$ cat src/rtl/bpsk_pkg.sv
// Shared definitions for the BPSK demodulator: FSM state encoding and the
// accumulator width rule used by the top and the integrate-and-dump stage.
package bpsk_pkg;

    typedef enum logic [1:0] {
        IDLE      = 2'd0,
        INTEGRATE = 2'd1,
        DUMP      = 2'd2
    } bpsk_state_e;

    // Full product width plus enough guard bits to sum one whole symbol.
    function automatic int acc_width(input int sample_w, input int samples_per_symbol);
        return 2 * sample_w + $clog2(samples_per_symbol) + 1;
    endfunction

endpackage

$ cat src/rtl/bpsk_integrate_dump.sv
// Multiply-accumulate for one symbol: signed sample x carrier, full precision,
// loaded on the first sample of a symbol and summed on the rest.
module bpsk_integrate_dump #(
    parameter int SAMPLE_W = 16,
    parameter int ACC_W    = 38
) (
    input  logic                clk,
    input  logic                rst_n,
    input  logic [SAMPLE_W-1:0] i_sample,
    input  logic [SAMPLE_W-1:0] i_carrier,
    input  logic                i_valid,
    input  logic                i_load,
    output logic [ACC_W-1:0]    o_acc
);

    logic signed [2*SAMPLE_W-1:0] w_prod;
    logic        [ACC_W-1:0]      w_prod_ext;
    logic        [ACC_W-1:0]      r_acc;

    assign w_prod     = $signed(i_sample) * $signed(i_carrier);
    assign w_prod_ext = {{(ACC_W-2*SAMPLE_W){w_prod[2*SAMPLE_W-1]}}, w_prod};

    // Loading on the first sample lets back-to-back symbols integrate with no gap.
    always_ff @(posedge clk or negedge rst_n) begin
        if (!rst_n) begin
            r_acc <= '0;
        end else if (i_valid) begin
            r_acc <= i_load ? w_prod_ext : r_acc + w_prod_ext;
        end
    end

    assign o_acc = r_acc;

endmodule

$ cat src/rtl/bpsk_demodulator_top.sv
// Coherent BPSK demodulator: carrier phase/sample counters, aligned MAC and a
// sign decision per symbol. Define BPSK_DEMOD_DIFF_EN for differential output.
`ifndef FIXDT_64_A_WIDTH
`define FIXDT_64_A_WIDTH 16
`endif
`ifndef CARRIER_SAMPLES_PER_PERIOD
`define CARRIER_SAMPLES_PER_PERIOD 8
`endif

module bpsk_demodulator_top
    import bpsk_pkg::*;
#(
    parameter int SYMBOL_PERIODS = 4
) (
    input  logic                                           clk,
    input  logic                                           rst_n,
    input  logic                                           en,
    input  logic [`FIXDT_64_A_WIDTH-1:0]                   in,
    output logic [$clog2(`CARRIER_SAMPLES_PER_PERIOD)-1:0] cosine_lu,
    input  logic [`FIXDT_64_A_WIDTH-1:0]                   carrier,
    output logic                                           out,
    output logic                                           out_valid,
    output logic [1:0]                                     o_dbg_state
);

    localparam int SAMPLES_PER_SYMBOL = SYMBOL_PERIODS * `CARRIER_SAMPLES_PER_PERIOD;
    localparam int W     = `FIXDT_64_A_WIDTH;
    localparam int CSPP  = `CARRIER_SAMPLES_PER_PERIOD;
    localparam int PH_W  = $clog2(CSPP);
    localparam int SC_W  = (SAMPLES_PER_SYMBOL > 1) ? $clog2(SAMPLES_PER_SYMBOL) : 1;
    localparam int ACC_W = acc_width(W, SAMPLES_PER_SYMBOL);

    // en qualifies in for exactly one cycle (no back-pressure); out_valid is a
    // one-cycle pulse and out holds its value between pulses.
    logic [PH_W-1:0]  r_ph;
    logic [SC_W-1:0]  r_sc;
    logic [W-1:0]     r_sample;
    logic             r_valid;
    logic             r_load;
    logic             r_last;
    bpsk_state_e      r_state;
    logic             r_out;
    logic             r_out_valid;
    logic [ACC_W-1:0] w_acc;
    logic             w_last_acc;
    logic             w_decision;
`ifdef BPSK_DEMOD_DIFF_EN
    logic             r_prev_dec;
`endif

    always_ff @(posedge clk or negedge rst_n) begin
        if (!rst_n) begin
            r_ph <= '0;
            r_sc <= '0;
        end else if (en) begin
            r_ph <= (r_ph == PH_W'(CSPP-1)) ? '0 : r_ph + PH_W'(1);
            r_sc <= (r_sc == SC_W'(SAMPLES_PER_SYMBOL-1)) ? '0 : r_sc + SC_W'(1);
        end
    end

    assign cosine_lu = r_ph;

    // The LUT answers one cycle after cosine_lu, so the sample waits one cycle too.
    always_ff @(posedge clk or negedge rst_n) begin
        if (!rst_n) begin
            r_sample <= '0;
            r_valid  <= 1'b0;
            r_load   <= 1'b0;
            r_last   <= 1'b0;
        end else begin
            r_valid <= en;
            if (en) begin
                r_sample <= in;
                r_load   <= (r_sc == '0);
                r_last   <= (r_sc == SC_W'(SAMPLES_PER_SYMBOL-1));
            end
        end
    end

    bpsk_integrate_dump #(
        .SAMPLE_W (W),
        .ACC_W    (ACC_W)
    ) u_integrate_dump (
        .clk       (clk),
        .rst_n     (rst_n),
        .i_sample  (r_sample),
        .i_carrier (carrier),
        .i_valid   (r_valid),
        .i_load    (r_load),
        .o_acc     (w_acc)
    );

    assign w_last_acc = r_valid & r_last;
    assign w_decision = ~w_acc[ACC_W-1] & (|w_acc);

    // DUMP reads the finished sum while the next symbol may already be loading.
    always_ff @(posedge clk or negedge rst_n) begin
        if (!rst_n) begin
            r_state     <= IDLE;
            r_out       <= 1'b0;
            r_out_valid <= 1'b0;
`ifdef BPSK_DEMOD_DIFF_EN
            r_prev_dec  <= 1'b0;
`endif
        end else begin
            r_out_valid <= 1'b0;
            case (r_state)
                IDLE: begin
                    if (en) r_state <= INTEGRATE;
                end
                INTEGRATE: begin
                    if (w_last_acc) r_state <= DUMP;
                end
                DUMP: begin
                    r_state     <= (en || r_valid) ? INTEGRATE : IDLE;
                    r_out_valid <= 1'b1;
`ifdef BPSK_DEMOD_DIFF_EN
                    r_out       <= w_decision ^ r_prev_dec;
                    r_prev_dec  <= w_decision;
`else
                    r_out       <= w_decision;
`endif
                end
                default: r_state <= IDLE;
            endcase
        end
    end

    assign out         = r_out;
    assign out_valid   = r_out_valid;
    assign o_dbg_state = r_state;

endmodule

$ cat config.mk
export PLATFORM = asap7
export DESIGN_NAME = bpsk_demodulator_top
export DESIGN_NICKNAME = d
export VERILOG_FILES = /design/src/rtl/bpsk_pkg.sv /design/src/rtl/bpsk_integrate_dump.sv /design/src/rtl/bpsk_demodulator_top.sv
export SDC_FILE = /design/constraint.sdc
export NUM_CORES = 1
export LEC_CHECK = 0
export BUFFER_PORTS_ARGS = -buffer_cell BUFx2_ASAP7_75t_R
export CORE_ASPECT_RATIO = 1.5
export CORE_MARGIN = 1
export CORE_UTILIZATION = 62
export CORNER = WC
export DETAILED_ROUTE_END_ITERATION = 12
export HOLD_SLACK_MARGIN = 8.0
export PLACE_DENSITY = 0.78
export RECOVER_POWER = 25
export SYNTH_ARGS = -nofsm -noshare
export SYNTH_HDL_FRONTEND = slang
export SYNTH_SLANG_ARGS = --single-unit
$ cat constraint.sdc
# times in ps, capacitances in fF
create_clock -name clk -period 3870 [get_ports clk]
set_input_delay 387 -clock clk [delete_from_list [all_inputs] [get_ports clk]]
set_output_delay 387 -clock clk [all_outputs]
set_load 0.5 [all_outputs]
==> metrics <==
outcome finished, violations left; failing checks max-slew violations; library cells used by synthesis 46; Die ar. 494.2 µm²; H-tree levels 3; worst-path maximum fanout 25; Post-Syn Area per Cell 0.1128 µm²; TritonCTS clock tree done; Worst Path Required between 3000 and 4000 ps; grt M3 use between 30% and 40%; Vert. Die Dim 26.73 µm; Post-Route WL 5.363 mm; Post-CTS Setup Inserts 0; WP data arrival between 2000 and 2500 ps; M2 usage 26.18%; most used routing layer M3; Final Hold Vio Count 0; register area share after synthesis between 10% and 20%; asr flop ratio synth 100.0%; worst hold path class flip-flop to flip-flop; first-pass GRT wire length a little under 9 mm; Inserted Diodes 0; TritonCTS Buffers 9; GRT Overall Usage ~13%; Yosys reg bits a little under 70; share of layout cells above drive strength 1 ~34%; wire per inst approximately 2.2 µm; later-pin clock latency in the skew report 84 ps; total core area 403.3 µm²; Maximum Capacitance Violations 0; row count between 90 and 100; M2 WL roughly 1.5 mm; CTS sink count 69; Critical Path Slowest Stage Cell FAx1; Crit Path Category input port to flip-flop; min cycle time layout around 2200 ps; CTS clk-pin slew, worst paths 28 ps; GRT Residual Overflow 0; PortBufs between 40 and 50; Root Driver BUFx8; Setup-failing EPs final 0; Worst setup EP type flip-flop; startpoint types input port; Vias 18,490; drt first pass iters 6; DRC Markers 0; RSZ-0062 raised after global routing no; cell area after layout between 200 and 300 µm²; vias in the first global route approximately 18,000; 1st-iter DRT viols around 600; maximum clock rate roughly 460 MHz; Die X 18.49 µm; Mapped Cells between 2,000 and 2,500; post-cts resize count 0; Mapped Area 252.8 µm²; post-DP HPWL between 4 and 5 mm; most used flip-flop cell after synthesis DFFASRHQNx1; CTS Hold Bufs 0; setup_tns 0 ps; clock buffer depth 2; Ports 42; largest net degree at the start of global routing 60; Clock Skew around 6.7 ps; CP peak stage delay roughly 160 ps; M3 WL just over 3 mm; post-route setup slack around 1700 ps; Initial Util 62.69%; M4 WL 498 µm; gpl congestion 0.6149; Final Cycle Share 55.63%; drt via density about 7.5; Area growth syn-to-layout 2.572%; Post-layout nets between 2,000 and 3,000; Yosys warnings 1; Cell Area, Placed 256.8 µm²; Min Hold Slack 89.14 ps; Setup WS pre-CTS roughly 1600 ps; Slew Limit Headroom -37.78%; CP most frequent cell FAx1; M4 Resource Use GR around 1.9%; Pins Over Slew Limit 60; Slew @ Worst Pin between 400 and 500 ps; Routed Antenna Nets 0
-- area by class of cell --
cell class,count,area (µm²)
Fill cell,2133,144.0
Inverter,473,20.82
Multi-Input combinational cell,1581,196.9
Clock inverter,5,0.6998
Clock buffer,11,1.954
Sequential cell,69,26.16
Timing Repair Buffer,61,4.447
Tap cell,182,5.307
Tie cell,69,3.018
-- sequential cells by signal (all words and copies together) (netlist names) --
signal                  flops
cosine_lu                   3
o_dbg_state                 2
out                         1
out_valid                   1
r_last                      1
r_load                      1
r_sample                   16
r_sc                        5
r_valid                     1
u_integrate_dump.o_acc     38
-- through the flow --
step,cells,util (%)
final,2451,64.30
after detailed placement,2435,63.66
after floorplan,2310,-
after global routing,2451,64.30
after global placement,2435,63.66
after CTS,2451,64.31
-- path summary, 6_finish.rpt --
check,start,endpoint,slack [ps],depth (start not counted)
max in group asynchronous,rst_n,u_integrate_dump.o_acc[5],3306,2
hold / removal,r_sc[4],r_last,89,1
hold reg to reg,r_sc[4],r_last,89,1
setup / recovery,carrier[2],u_integrate_dump.o_acc[37],1717,28
setup reg to reg,r_sample[0],u_integrate_dump.o_acc[37],1850,29
min in group asynchronous,rst_n,u_integrate_dump.o_acc[36],306,1
-- logic make-up after synthesis --
kind of cell	share of synthesized area [%]
DFF	10.34
AOI/OAI and AO/OA	20.21
and+or+nand+nor	25.40
other	0.01730
xor gates and xnor gates	10.41
buffers and inverters	11.75
adders and majority gates	21.88
-- worst max-delay path, delay by kind of cell --
kind / cells / cell delay [ps]
xor+xnor: 3 / 204
buf+inv: 4 / 248
simple gates: 7 / 387
fa+ha+maj: 6 / 570
compound gates: 8 / 416
-- synth_stat cells, drive strengths merged, types with 13 or more instances --
library cell | number | area (µm²)
OAI21 | 31 | 3.616
INV | 473 | 20.79
NOR2 | 82 | 7.232
FA | 235 | 47.97
OR3 | 56 | 4.899
OA211 | 43 | 5.016
DFFASRHQN | 69 | 26.16
OR2 | 60 | 5.249
AND2 | 266 | 23.27
BUF | 118 | 8.908
XNOR2 | 107 | 17.18
AO22 | 17 | 2.231
OA21 | 59 | 6.022
AND3 | 72 | 6.299
AO221 | 13 | 1.895
AO21 | 117 | 10.24
NAND2 | 95 | 8.311
MAJ | 56 | 7.348
AOI21 | 29 | 3.383
XOR2 | 57 | 9.142
AO32 | 23 | 2.683
AO211 | 21 | 4.899
AND4 | 30 | 3.076
OR4 | 26 | 2.654
-- routing by layer --
layer	share of wire, %	up-vias
M1	-	6635
M2	28	10501
M3	58	1210
M4	9.3	140
M5	4.1	2
M6	0	2
M7	0.037	-
-- placed cells by master (no fill, tap or decap), types with 8 or more instances in the layout --
master,instances
INVx1,467
AND2x2,266
FAx1,235
AO21x1,117
XNOR2x2,106
NAND2x1,95
NOR2x1,81
AND3x1,72
DFFASRHQNx1,69
TIEHIx1,69
BUFx2,61
OR2x2,60
OA21x2,59
XOR2x2,57
MAJx2,56
OR3x1,56
OA211x2,43
OAI21x1,31
AND4x1,29
AOI21x1,29
OR4x1,26
AO32x1,23
AO211x2,21
AO22x1,17
AO221x1,13
AOI211x1,10
OAI22x1,10
OA31x2,10
BUFx8,10
AOI22x1,9
OA22x2,8
Power is left out: the tool's default activity adds up to more than one toggle a clock period on the data nets, which glitch-free logic cannot reach.
